<file path="src/rtl/sdc_single_blk_wr_mod.sv">
// Single-block SD write engine: streams NWRD 64-bit words onto D0 with a start
// bit, CRC16 and end bit, then collects the card's status token and waits out
// the card's busy indication.
module sdc_single_blk_wr_mod #(
  parameter int unsigned NWRD   = 64,
  parameter logic [15:0] TO_MAX = 16'hFFFF
) (
  input  logic        sdc_clk,
  input  logic        reset,
  input  logic [15:0] command,
  input  logic        strt_strb,
  input  logic [63:0] dat_wrd,
  input  logic        d0_in,
  output logic        d0_out,
  output logic        d0_oe,
  output logic        rd_wrd_strb,
  output logic        tfc,
  output logic        wr_err,
  output logic [2:0]  crc_stat,
  output logic        busy
);

  localparam int unsigned WW = (NWRD > 1) ? $clog2(NWRD) : 1;
  localparam logic [WW-1:0] LastWrd = WW'(NWRD - 1);

  localparam logic [2:0] StIdle  = 3'd0;
  localparam logic [2:0] StStart = 3'd1;
  localparam logic [2:0] StData  = 3'd2;
  localparam logic [2:0] StCrc   = 3'd3;
  localparam logic [2:0] StEnd   = 3'd4;
  localparam logic [2:0] StStat  = 3'd5;
  localparam logic [2:0] StBusy  = 3'd6;
  localparam logic [2:0] StDone  = 3'd7;

  logic [2:0]    state_q, state_d;
  logic [63:0]   sh_q, sh_d;
  logic [15:0]   crc_q, crc_d;
  logic [5:0]    bit_q, bit_d;
  logic [WW-1:0] wrd_q, wrd_d;
  logic [15:0]   to_q, to_d;
  logic          wr_err_q, wr_err_d;
  logic [2:0]    crc_stat_q, crc_stat_d;

  logic        wr_cmd;
  logic        accept;
  logic [15:0] crc_nxt;
  logic        unused_cmd;

  assign unused_cmd = ^{command[15:14], command[7:0]};
  assign wr_cmd     = (command[13:8] == 6'h18) || (command[13:8] == 6'h19);
  assign accept     = (state_q == StIdle) && strt_strb && wr_cmd && !reset;
  // CRC16 (x^16+x^12+x^5+1) advanced by the bit currently on D0.
  assign crc_nxt    = {crc_q[14:0], 1'b0} ^ ((crc_q[15] ^ sh_q[63]) ? 16'h1021 : 16'h0000);

  // Next-state and datapath updates.
  always_comb begin
    state_d    = state_q;
    sh_d       = sh_q;
    crc_d      = crc_q;
    bit_d      = bit_q;
    wrd_d      = wrd_q;
    to_d       = to_q;
    wr_err_d   = wr_err_q;
    crc_stat_d = crc_stat_q;
    case (state_q)
      StIdle: begin
        if (accept) begin
          wr_err_d = 1'b0;
          state_d  = StStart;
        end
      end
      StStart: begin
        sh_d    = dat_wrd;
        crc_d   = 16'h0000;
        bit_d   = 6'd0;
        wrd_d   = '0;
        state_d = StData;
      end
      StData: begin
        crc_d = crc_nxt;
        bit_d = bit_q + 6'd1;
        if (bit_q == 6'd63) begin
          // Word fetched at bit 62 is on dat_wrd now.
          sh_d = dat_wrd;
          if (wrd_q == LastWrd) begin
            bit_d   = 6'd0;
            state_d = StCrc;
          end else begin
            wrd_d = wrd_q + WW'(1);
          end
        end else begin
          sh_d = {sh_q[62:0], 1'b0};
        end
      end
      StCrc: begin
        crc_d = {crc_q[14:0], 1'b0};
        bit_d = bit_q + 6'd1;
        if (bit_q == 6'd15) begin
          bit_d   = 6'd0;
          state_d = StEnd;
        end
      end
      StEnd: begin
        to_d    = 16'h0000;
        bit_d   = 6'd0;
        state_d = StStat;
      end
      StStat: begin
        // bit_q: 0 = hunting start bit, 1..3 = token bits, 4 = end bit.
        if (bit_q == 6'd0) begin
          if (!d0_in) begin
            bit_d = 6'd1;
          end else if (to_q == TO_MAX) begin
            wr_err_d = 1'b1;
            state_d  = StDone;
          end else begin
            to_d = to_q + 16'd1;
          end
        end else if (bit_q <= 6'd3) begin
          crc_stat_d = {crc_stat_q[1:0], d0_in};
          bit_d      = bit_q + 6'd1;
        end else begin
          if (crc_stat_q != 3'b010) wr_err_d = 1'b1;
          to_d    = 16'h0000;
          bit_d   = 6'd0;
          state_d = StBusy;
        end
      end
      StBusy: begin
        if (d0_in) begin
          state_d = StDone;
        end else if (to_q == TO_MAX) begin
          wr_err_d = 1'b1;
          state_d  = StDone;
        end else begin
          to_d = to_q + 16'd1;
        end
      end
      StDone: begin
        state_d = StIdle;
      end
      default: begin
        state_d    = StIdle;
        sh_d       = '0;
        crc_d      = '0;
        bit_d      = '0;
        wrd_d      = '0;
        to_d       = '0;
        wr_err_d   = 1'b0;
        crc_stat_d = 3'b000;
      end
    endcase
  end

  // State registers with synchronous reset.
  always_ff @(posedge sdc_clk) begin
    if (reset) begin
      state_q    <= StIdle;
      sh_q       <= '0;
      crc_q      <= '0;
      bit_q      <= '0;
      wrd_q      <= '0;
      to_q       <= '0;
      wr_err_q   <= 1'b0;
      crc_stat_q <= 3'b000;
    end else begin
      state_q    <= state_d;
      sh_q       <= sh_d;
      crc_q      <= crc_d;
      bit_q      <= bit_d;
      wrd_q      <= wrd_d;
      to_q       <= to_d;
      wr_err_q   <= wr_err_d;
      crc_stat_q <= crc_stat_d;
    end
  end

  // Line drive, fetch strobe and completion pulse decoded from the state.
  always_comb begin
    d0_out      = 1'b1;
    d0_oe       = 1'b0;
    rd_wrd_strb = 1'b0;
    tfc         = 1'b0;
    case (state_q)
      StIdle:  rd_wrd_strb = accept;
      StStart: begin
        d0_oe  = 1'b1;
        d0_out = 1'b0;
      end
      StData: begin
        d0_oe       = 1'b1;
        d0_out      = sh_q[63];
        rd_wrd_strb = (bit_q == 6'd62) && (wrd_q != LastWrd);
      end
      StCrc: begin
        d0_oe  = 1'b1;
        d0_out = crc_q[15];
      end
      StEnd:   d0_oe = 1'b1;
      StDone:  tfc = 1'b1;
      default: ;
    endcase
  end

  assign busy     = (state_q != StIdle);
  assign wr_err   = wr_err_q;
  assign crc_stat = crc_stat_q;

endmodule

</file>
<file path="config.mk">
export PLATFORM = asap7
export DESIGN_NAME = sdc_single_blk_wr_mod
export DESIGN_NICKNAME = d
export VERILOG_FILES = /design/src/rtl/sdc_single_blk_wr_mod.sv
export SDC_FILE = /design/constraint.sdc
export NUM_CORES = 1
export LEC_CHECK = 0
export BUFFER_PORTS_ARGS = -buffer_cell BUFx4_ASAP7_75t_R
export CORE_ASPECT_RATIO = 0.5
export CORE_MARGIN = 3
export CORE_UTILIZATION = 45
export CORNER = BC
export DETAILED_ROUTE_END_ITERATION = 10
export GPL_ROUTABILITY_DRIVEN = 0
export PLACE_DENSITY = 0.66
export SYNTH_ARGS = -nofsm -noshare
export SYNTH_HDL_FRONTEND = slang
export SYNTH_SLANG_ARGS = --single-unit
</file>
<file path="constraint.sdc">
# times in ps, capacitances in fF
create_clock -name sdc_clk -period 285 [get_ports sdc_clk]
set_input_delay 28.5 -clock sdc_clk [delete_from_list [all_inputs] [get_ports sdc_clk]]
set_output_delay 28.5 -clock sdc_clk [all_outputs]
set_load 5 [all_outputs]
</file>
==> results.ini, run 1 <==
[detailed_routing]
wl_per_cell_um=2.284
vias=6636
routed_via_density=7.780
wl_m3_um=892
drt-total-wl_um=1948
drc=0
drt-pass1-iter-count=4
postRouteAntennaNets=0
wl_m2_um=758
m4_length_um=152
drt_iter0_drc=237

[clock_tree]
clk_latency_ps=62
clk_pin_slew_ps=11
h-tree-depth=4
postCtsSetupRepairBufs=0
cts_made_buffers=17
cts-root-buf=BUFx4
clockBufferDepth=2
cts_tree=done
clock_sinks=115

[timing]
maxSlewViolCount=0
rsz0062_at_grt=no
maxSlewHeadroom_pct=51.95
max_freq_ghz=3.630
period_needed_ps=275.5
final-hold-violation-count=0
finalCritPeriodShare_pct=96.66
tns_ps=0
setup_viol=0
skew_ps=3.818
worst_pin_slew_ps=153.8

[worst_setup_path]
r2r_setup_slack_ps=32
ff2ff_path_depth=6
start_kind=flop
crit_path_max_incr_delay_ps=55
reg2reg_to=sh_q[7]
path_cells=INVx2 -> OR3x1 -> AOI21x1 -> AND4x1 -> AO21x1 -> BUFx4
cp_max_fo=8
cp-end-kind=primary output
reg2reg_from=bit_q[2]
worstPathRequired_ps=257
crit_slowest_cell=DFFHQNx1
worstSetupPathType=reg2out
cp.arrival_ps=247

[die]
fp.dieH_um=16.24
core.rowCount=37
initial_core_util_pct=46.27
fp.dieArea_um2=430.0
io_pins=93
chipWidth_um=26.48
core_area_um2=203.9

[logic_synthesis]
synthArstFlopShare_pct=0
syn-num-nets=794
synth_ff_type=DFFHQNx1
synth_seq_area_share_pct=35.54
syn_area_um2=94.36
netlist_instances=710
ys_ff_latch=115
syn_avg_cell_area_um2=0.1329
yosys_warnings=1
yosysUniqueCellTypes=43

[power_and_ir_drop]
ir_worst_vdd_mv=11.15
p_total_mw=3.256
power.leakage_nw=60.84
p_per_area_nw_per_um2=30500

[min_path]
min-delay-start=dat_wrd[55]
min_path_cells=5
hold_path_class=in2reg
holdPathEnd=sh_q[55]

[global_routing]
grt_usage_pct=5.513
grt_max_degree=56
grt_pass1_vias=6326
global_route.overflow_total=0
grt_pass1_wl_um=3162

[layout]
instances_no_fill=853
areaGrowthSynthToFinish_pct=13.13
num-nets-final=852
diodes=0
fillers=1010
drive_gt1_share_pct=36.20
utilization_pct=52.35

[placed_design]
dp_cells=820
dp_hpwl_um=1353
portBuffers=81

[job]
maxCapViolations=0

[status]
status=finished, final reports clean

-- kinds of logic after synthesis --
family | Yosys count | share of synthesized area, %
AO/OA/AOI/OAI | 286 | 38.27
XOR/XNOR | 7 | 1.190
buffers and inverters | 157 | 10.32
flip-flops | 115 | 35.54
AND/OR/NAND/NOR | 145 | 14.68
-- cell usage after synthesis, types with 6 or more instances --
library cell	count	area, um^2
BUFx6f	8	1.166
NAND2x1	11	0.9623
OR2x2	8	0.6998
OR3x1	16	1.400
AOI211x1	67	11.72
AO21x1	81	7.086
AOI21x1	6	0.6998
OAI22x1	15	2.187
BUFx3	8	0.6998
OR4x1	13	1.327
OA21x2	12	1.225
DFFHQNx1	115	33.53
INVx1	93	4.068
AND2x2	30	2.624
BUFx2	42	3.062
NOR2x1	18	1.575
OAI21x1	13	1.516
AND4x1	7	0.7144
OA211x2	73	8.515
AND3x1	22	1.925
-- registers in the layout (all words and copies together) (netlist names) --
| signal | flops |
|---|---|
| state_q | 3 |
| crc_stat | 3 |
| sh_q | 64 |
| to_q | 16 |
| wrd_q | 6 |
| crc_q | 16 |
| wr_err | 1 |
| bit_q | 6 |
-- stage by stage --
step           hold WS, ps  setup slack [ps]  area [um^2]
5_1_grt              6.522           0.06992        106.8
4_1_cts              4.211             8.905        106.8
2_1_floorplan        35.04             78.97        94.36
3_3_place_gp         37.50             44.97        101.0
6_report             7.406             9.511        106.8
3_5_place_dp         37.80             44.33        101.0
-- worst max-delay path: cells and delay by family (launching register included) --
kind / cells / cell delay, ps
AOI/OAI and AO/OA: 2 / 31
and+or+nand+nor: 2 / 55
buffers and inverters: 2 / 42
DFF: 1 / 55
-- placed cells by master (no fill, tap or decap), types with 10 or more instances in the layout --
| master | count |
|---|---|
| AND2x2 | 30 |
| AND3x1 | 22 |
| AO21x1 | 81 |
| AOI211x1 | 67 |
| BUFx10 | 16 |
| BUFx3 | 14 |
| BUFx4 | 82 |
| DFFHQNx1 | 115 |
| INVx1 | 92 |
| NAND2x1 | 10 |
| NOR2x1 | 18 |
| OA211x2 | 73 |
| OA21x2 | 12 |
| OAI21x1 | 13 |
| OAI22x1 | 15 |
| OR3x1 | 16 |
| OR4x1 | 13 |
-- metal layers --
metal,global-route usage [%],share of wire [%],up-vias
M1,-,-,2682
M2,12.09,39,3563
M3,9.960,46,302
M4,2.032,7.8,89
M5,2.950,7.4,0
M6,0,0,0
M7,0,0,-
-- worst max-delay path by stage --
stage	startpoint	end	slack [ps]	cells past startpoint
floorplan	bit_q[2]	to_q[13]	79	7
global placement	bit_q[2]	sh_q[13]	45	6
detailed placement	bit_q[2]	sh_q[57]	44	6
CTS	state_q[2]	rd_wrd_strb	9	6
global route	state_q[2]	rd_wrd_strb	0.07	6
finish	state_q[2]	rd_wrd_strb	10	6
-- timing repair --
action                                 CTS  global route
setup endpoints to repair                1             0
resized for setup                        1             0
hold buffers                             3             0
endpoints found under the hold margin   12             0
-- final cells by class --
cell class / count / area [um^2] / share of cell area, %
clock buffer: 25 / 5.161 / 4.835
clock inverter: 5 / 0.3937 / 0.3688
inverter: 95 / 4.214 / 3.947
multi-input combinational: 438 / 51.15 / 47.91
sequential: 115 / 33.53 / 31.41
tap: 74 / 2.158 / 2.021
timing repair buffer: 101 / 10.15 / 9.506
-- power breakdown --
| part | switching (mW) | total, mW | internal (mW) |
|---|---|---|---|
| combinational | 0.735 | 1.36 | 0.623 |
| clock | 0.265 | 0.783 | 0.517 |
| sequential | 0.136 | 1.12 | 0.980 |
| total | 1.14 | 3.26 | 2.12 |
(Power assumes the default switching activity.)
==> run 2, diff against run 1 <==
--- a/config.mk
+++ b/config.mk
@@ -5,6 +5,7 @@
 export SDC_FILE = /design/constraint.sdc
 export NUM_CORES = 1
 export LEC_CHECK = 0
+export ABC_AREA = 1
 export BUFFER_PORTS_ARGS = -buffer_cell BUFx4_ASAP7_75t_R
 export CORE_ASPECT_RATIO = 0.5
 export CORE_MARGIN = 3
==> results.ini, run 2 <==
[layout]
utilization_pct=55.57
diodes=0
drive_gt1_share_pct=40.35
mostFrequentLayoutCells=DFFHQNx1 (114), NAND2x1 (108), BUFx4 (82)
fillers=1031
num-nets-final=938
final_common_cell=DFFHQNx1
largest_reg_flops=64
fin_area_um2=115.1
largest-register=sh_q
areaGrowthSynthToFinish_pct=18.40
top_regs=sh_q x64, crc_q x16, to_q x16

[logic_synthesis]
yosysUniqueCellTypes=36
syn-num-nets=796
yosys_warnings=1
synth_top_cell_area_share_pct=34.49
synth_seq_area_share_pct=34.49
yosys-top-cells-count=DFFHQNx1 (115), NAND2x1 (108), OA21x2 (77), INVx1 (63)
yosysTopAreaCell=DFFHQNx1
synthArstFlopShare_pct=0
netlist_instances=712
synth_ff_type=DFFHQNx1
synth_area_leaders=DFFHQNx1 (34%), AOI221x1 (13%), NAND2x1 (9.7%)
ys_ff_latch=115
syn_area_um2=97.23
synth_most_common_cell=DFFHQNx1
syn_avg_cell_area_um2=0.1366

[die]
core_area_um2=207.2
fp.dieArea_um2=439.2
initial_core_util_pct=46.94
core.rowCount=37
chipWidth_um=26.79
fp.dieH_um=16.39
io_pins=93

[placed_design]
dp_hpwl_um=1314
portBuffers=81
placed_area_um2=104.3

[timing]
setup_viol=0
rsz0062_at_grt=no
final-hold-violation-count=0
tns_ps=0
worst_pin_slew_ps=158.2
skew_ps=3.860
period_needed_ps=270.4
finalCritPeriodShare_pct=94.86
maxSlewViolCount=0
max_freq_ghz=3.699
maxSlewHeadroom_pct=50.55

[detailed_routing]
vias=6568
drt-pass1-iter-count=4
wl_per_cell_um=2.039
drc=0
routed_via_density=6.995
postRouteAntennaNets=0
drt-total-wl_um=1915
drt_iter0_drc=114

[worst_setup_path]
crit_path_max_incr_delay_ps=44
cp-end-kind=primary output
r2r_setup_slack_ps=24
reg2reg_to=sh_q[4]
ff2ff_path_depth=9
crit_family=buffers and inverters
crit_slowest_cell=DFFHQNx1
cp.buffers_inverters=3
reg2reg_from=state_q[1]
start_kind=flop
cp.arrival_ps=242
cp_max_fo=13
path_cells=INVx3 -> NAND2x2 -> NOR2x2 -> NAND2x1 -> INVx1 -> AO32x1 -> BUFx4
worstPathRequired_ps=257
worstSetupPathType=reg2out

[min_path]
min_path_cells=4
hold_path_class=in2reg
holdPathEnd=sh_q[55]
min-delay-start=dat_wrd[55]

[global_routing]
global_route.overflow_total=0
grt_pass1_wl_um=3020
grt_usage_pct=5.301
grt_max_degree=65
grt_pass1_vias=6360

[status]
status=finished, final reports clean

[job]
maxCapViolations=0

[power_and_ir_drop]
power.leakage_nw=70.49
p_per_area_nw_per_um2=24110
ir_worst_vdd_mv=8.755

[clock_tree]
clock_sinks=115
clk_latency_ps=62
h-tree-depth=4
cts_tree=done
cts-root-buf=BUFx4
cts_made_buffers=17
clk_pin_slew_ps=10
clockBufferDepth=2

run 2: cell types whose count changed in the layout (fill, tap and decap cells not counted), moves of 15 or more:
cell,delta
AOI21x1,+20
OR3x1,-15
AOI211x1,-66
BUFx2,+73
AOI221x1,+61
AO21x1,-72
OA211x2,-72
OA21x2,+65
INVx1,-30
NOR2x1,+44
NAND2x1,+98
run 2: power breakdown:
part | switching, mW | internal [mW]
combinational | 0.503 | 0.466
clock | 0.252 | 0.493
sequential | 0.120 | 0.941
total | 0.875 | 1.90
run 2: worst register-to-register path, stage by stage (launching register included):
cell and delay [ps]:
DFFHQNx1 44, BUFx3 20, AND2x2 20, NOR2x2 22, NAND2x2 27, INVx2 28, BUFx6f 35, OA21x2 28
AOI221x1 11, BUFx2 17
run 2: what timing repair did:
item                                    CTS  global route
endpoints found under the setup margin    2             2
hold buffers                             68             5
resized for setup                         1             1
endpoints found under the hold margin    69             5
setup buffers                             1             2
pin swaps                                 1             0
run 2: routing by layer:
metal | up-vias | global-route usage, % | part of all wire (%) | routed length (um)
M1 | 2718 | - | - | -
M2 | 3551 | 11.13 | 40 | 770
M3 | 213 | 9.850 | 46 | 881
M4 | 86 | 2.140 | 5.5 | 105
M5 | 0 | 2.896 | 8.3 | 158
M6 | 0 | 0 | 0 | 0
M7 | - | 0 | 0 | 0
run 2: worst max-delay path by stage:
stage | from | endpoint | slack [ps] | cells past startpoint
after floorplan | state_q[1] | to_q[3] | 66 | 9
after global placement | state_q[1] | sh_q[57] | 27 | 9
after detailed placement | state_q[1] | sh_q[57] | 26 | 9
after CTS | state_q[0] | d0_out | 3 | 5
after global routing | state_q[1] | rd_wrd_strb | 1 | 7
final | state_q[1] | rd_wrd_strb | 15 | 7
run 2: stage by stage:
step           hold WS (ps)  setup slack, ps  power [mW]  instances
2_1_floorplan         34.92            65.60       1.900        712
3_3_place_gp          36.80            27.23       2.000        833
3_5_place_dp          37.06            26.45       2.002        833
4_1_cts              0.3640            3.195       2.775        932
5_1_grt            0.009756            1.020       2.861        939
6_report              2.843            14.64       2.775        939
run 2: cell type report:
class                           count  area (um^2)  share of cell area [%]
Multi-Input combinational cell    479        55.48                   48.19
Sequential cell                   115        33.55                   29.14
Timing Repair Buffer              168        15.22                   13.22
Inverter                           73        3.470                   3.014
Clock inverter                      1      0.07290                 0.06332
Tap cell                           74        2.158                   1.874
Clock buffer                       29        5.176                   4.496
run 2: cell families after synthesis:
| kind of cell | share of synthesized area [%] |
|---|---|
| xor gates and xnor gates | 0.4948 |
| AOI/OAI and AO/OA | 30.68 |
| DFF | 34.49 |
| buffers and inverters | 8.457 |
| and+or+nand+nor | 25.88 |
==> run 3, diff against run 2 <==
--- a/config.mk
+++ b/config.mk
@@ -7,13 +7,16 @@
 export LEC_CHECK = 0
 export ABC_AREA = 1
 export BUFFER_PORTS_ARGS = -buffer_cell BUFx4_ASAP7_75t_R
+export CELL_PAD_IN_SITES_DETAIL_PLACEMENT = 1
+export CELL_PAD_IN_SITES_GLOBAL_PLACEMENT = 2
 export CORE_ASPECT_RATIO = 0.5
 export CORE_MARGIN = 3
-export CORE_UTILIZATION = 45
+export CORE_UTILIZATION = 39
 export CORNER = BC
 export DETAILED_ROUTE_END_ITERATION = 10
 export GPL_ROUTABILITY_DRIVEN = 0
-export PLACE_DENSITY = 0.66
+export PLACE_DENSITY_LB_ADDON = 0.1
+export SLEW_MARGIN = 20
 export SYNTH_ARGS = -nofsm -noshare
 export SYNTH_HDL_FRONTEND = slang
 export SYNTH_SLANG_ARGS = --single-unit
==> results.ini, run 3 (synthesis results as in run 2) <==
[status]
status=finished, final reports clean

[detailed_routing]
drt-pass1-iter-count=4
drt_iter0_drc=139
drt-total-wl_um=2100
drc=0
routed_via_density=7.043
wl_per_cell_um=2.244
vias=6592
postRouteAntennaNets=0

[layout]
largest-register=sh_q
instances_no_fill=936
fillers=1531
areaGrowthSynthToFinish_pct=20.93
multiInputGateArea_um2=55.48
num-nets-final=927
largest_reg_flops=64
top_regs=sh_q x64, crc_q x16, to_q x16
final_common_cell=DFFHQNx1
final-seq-area_um2=33.58
drive_gt1_share_pct=40.07
diodes=0
mostFrequentLayoutCells=DFFHQNx1 (112), NAND2x1 (108), BUFx4 (81)

[die]
chipWidth_um=28.33
fp.dieArea_um2=486.3
core.rowCount=40
fp.dieH_um=17.17
core_area_um2=240.9
io_pins=93
initial_core_util_pct=40.37

[min_path]
hold_path_class=in2reg

[clock_tree]
clockBufferDepth=2
clk_pin_slew_ps=9
h-tree-depth=4
clk_latency_ps=59
clock_sinks=115
cts_tree=done
cts_made_buffers=17
cts-root-buf=BUFx8

[timing]
rsz0062_at_grt=no
max_freq_ghz=3.707
tns_ps=0
whs_ps=3.015
setup_viol=0
period_needed_ps=269.8
worst_pin_slew_ps=210.1
maxSlewHeadroom_pct=34.35
finalCritPeriodShare_pct=94.67
maxSlewViolCount=0
skew_ps=4.119
final-hold-violation-count=0

[job]
maxCapViolations=0

[worst_setup_path]
cp_max_fo=13
worstSetupPathType=reg2out
cp-end-kind=primary output
cp.buffers_inverters=3
crit_family=flip-flops
worstPathRequired_ps=257
path_cells=INVx5 -> NAND2x2 -> NOR2x2 -> NAND2x1 -> INVx2 -> AO32x1 -> BUFx4
crit_path_max_incr_delay_ps=53
crit_slowest_cell=DFFHQNx2
start_kind=flop
cp.arrival_ps=241

[power_and_ir_drop]
p_per_area_nw_per_um2=26820
power.leakage_nw=73.25
ir_worst_vdd_mv=7.335

[placed_design]
dp_cells=841
portBuffers=81
dp_hpwl_um=1476

[global_routing]
global_route.overflow_total=0
grt_pass1_vias=6589
grt_pass1_wl_um=3303
grt_usage_pct=5.306
grt_max_degree=69

## run 3: cell count changes in the layout (fill, tap and decap cells not counted), moves of 2 or more
| cell | change |
|---|---|
| DFFHQNx1 | -2 |
| BUFx16f | +16 |
| BUFx2 | -14 |
| BUFx24 | +2 |
| DFFHQNx2 | +2 |
| BUFx10 | -16 |
## run 3: power by group
part / switching, mW / internal, mW / leakage (nW)
combinational: 0.499 / 0.462 / 46.1
clock: 0.315 / 0.808 / 8.14
sequential: 0.127 / 0.943 / 19.0
## run 3: worst paths after layout
check	from	end	depth (start not counted)	slack, ps
max	state_q[1]	rd_wrd_strb	7	15
min	dat_wrd[0]	sh_q[0]	3	3
max reg2reg	state_q[0]	sh_q[1]	6	26
min reg2reg	to_q[15]	to_q[15]	1	39
## run 3: tightest hold or removal path: cells and delay by family
kind / cells / cell delay [ps]
AND/OR/NAND/NOR: 1 / 14
buffers and inverters: 1 / 16
AO/OA/AOI/OAI: 1 / 13
## run 3: per-layer routing
| metal | global-route usage (%) | wire [um] | up-vias |
|---|---|---|---|
| M1 | - | - | 2698 |
| M2 | 11.55 | 885 | 3581 |
| M3 | 9.568 | 952 | 207 |
| M4 | 2.140 | 108 | 106 |
| M5 | 2.817 | 153 | 0 |
| M6 | 0 | 0 | 0 |
| M7 | 0 | 0 | - |
## run 3: what timing repair did
| item | 4_1_cts | 5_1_grt |
|---|---|---|
| hold buffers | 62 | 0 |
| setup buffers | 1 | 0 |
| endpoints found under the setup margin | 2 | 2 |
| resized for setup | 3 | 4 |
| hold endpoints to repair | 62 | 0 |
| pin swaps | 1 | 0 |
## run 3: metrics by stage
| step | setup WS (ps) | area (um^2) | power [mW] | utilization, % |
|---|---|---|---|---|
| 2_1_floorplan | 65.60 | 97.23 | 1.900 | - |
| 3_3_place_gp | 10.51 | 104.6 | 2.015 | 43.43 |
| 3_5_place_dp | 8.920 | 104.6 | 2.015 | 43.43 |
| 4_1_cts | 0.3415 | 117.5 | 3.162 | 48.80 |
| 5_1_grt | 3.923 | 117.6 | 3.244 | 48.82 |
| 6_report | 15.20 | 117.6 | 3.153 | 48.82 |
## run 3: final cells by class
class	count	area share [%]
clock inverters	2	0.1240
clock buffers	30	6.906
flip-flops and latches	115	28.56
repair buffers	157	12.26
inverters	73	2.988
well taps	80	1.984
multi-input cells	479	47.18
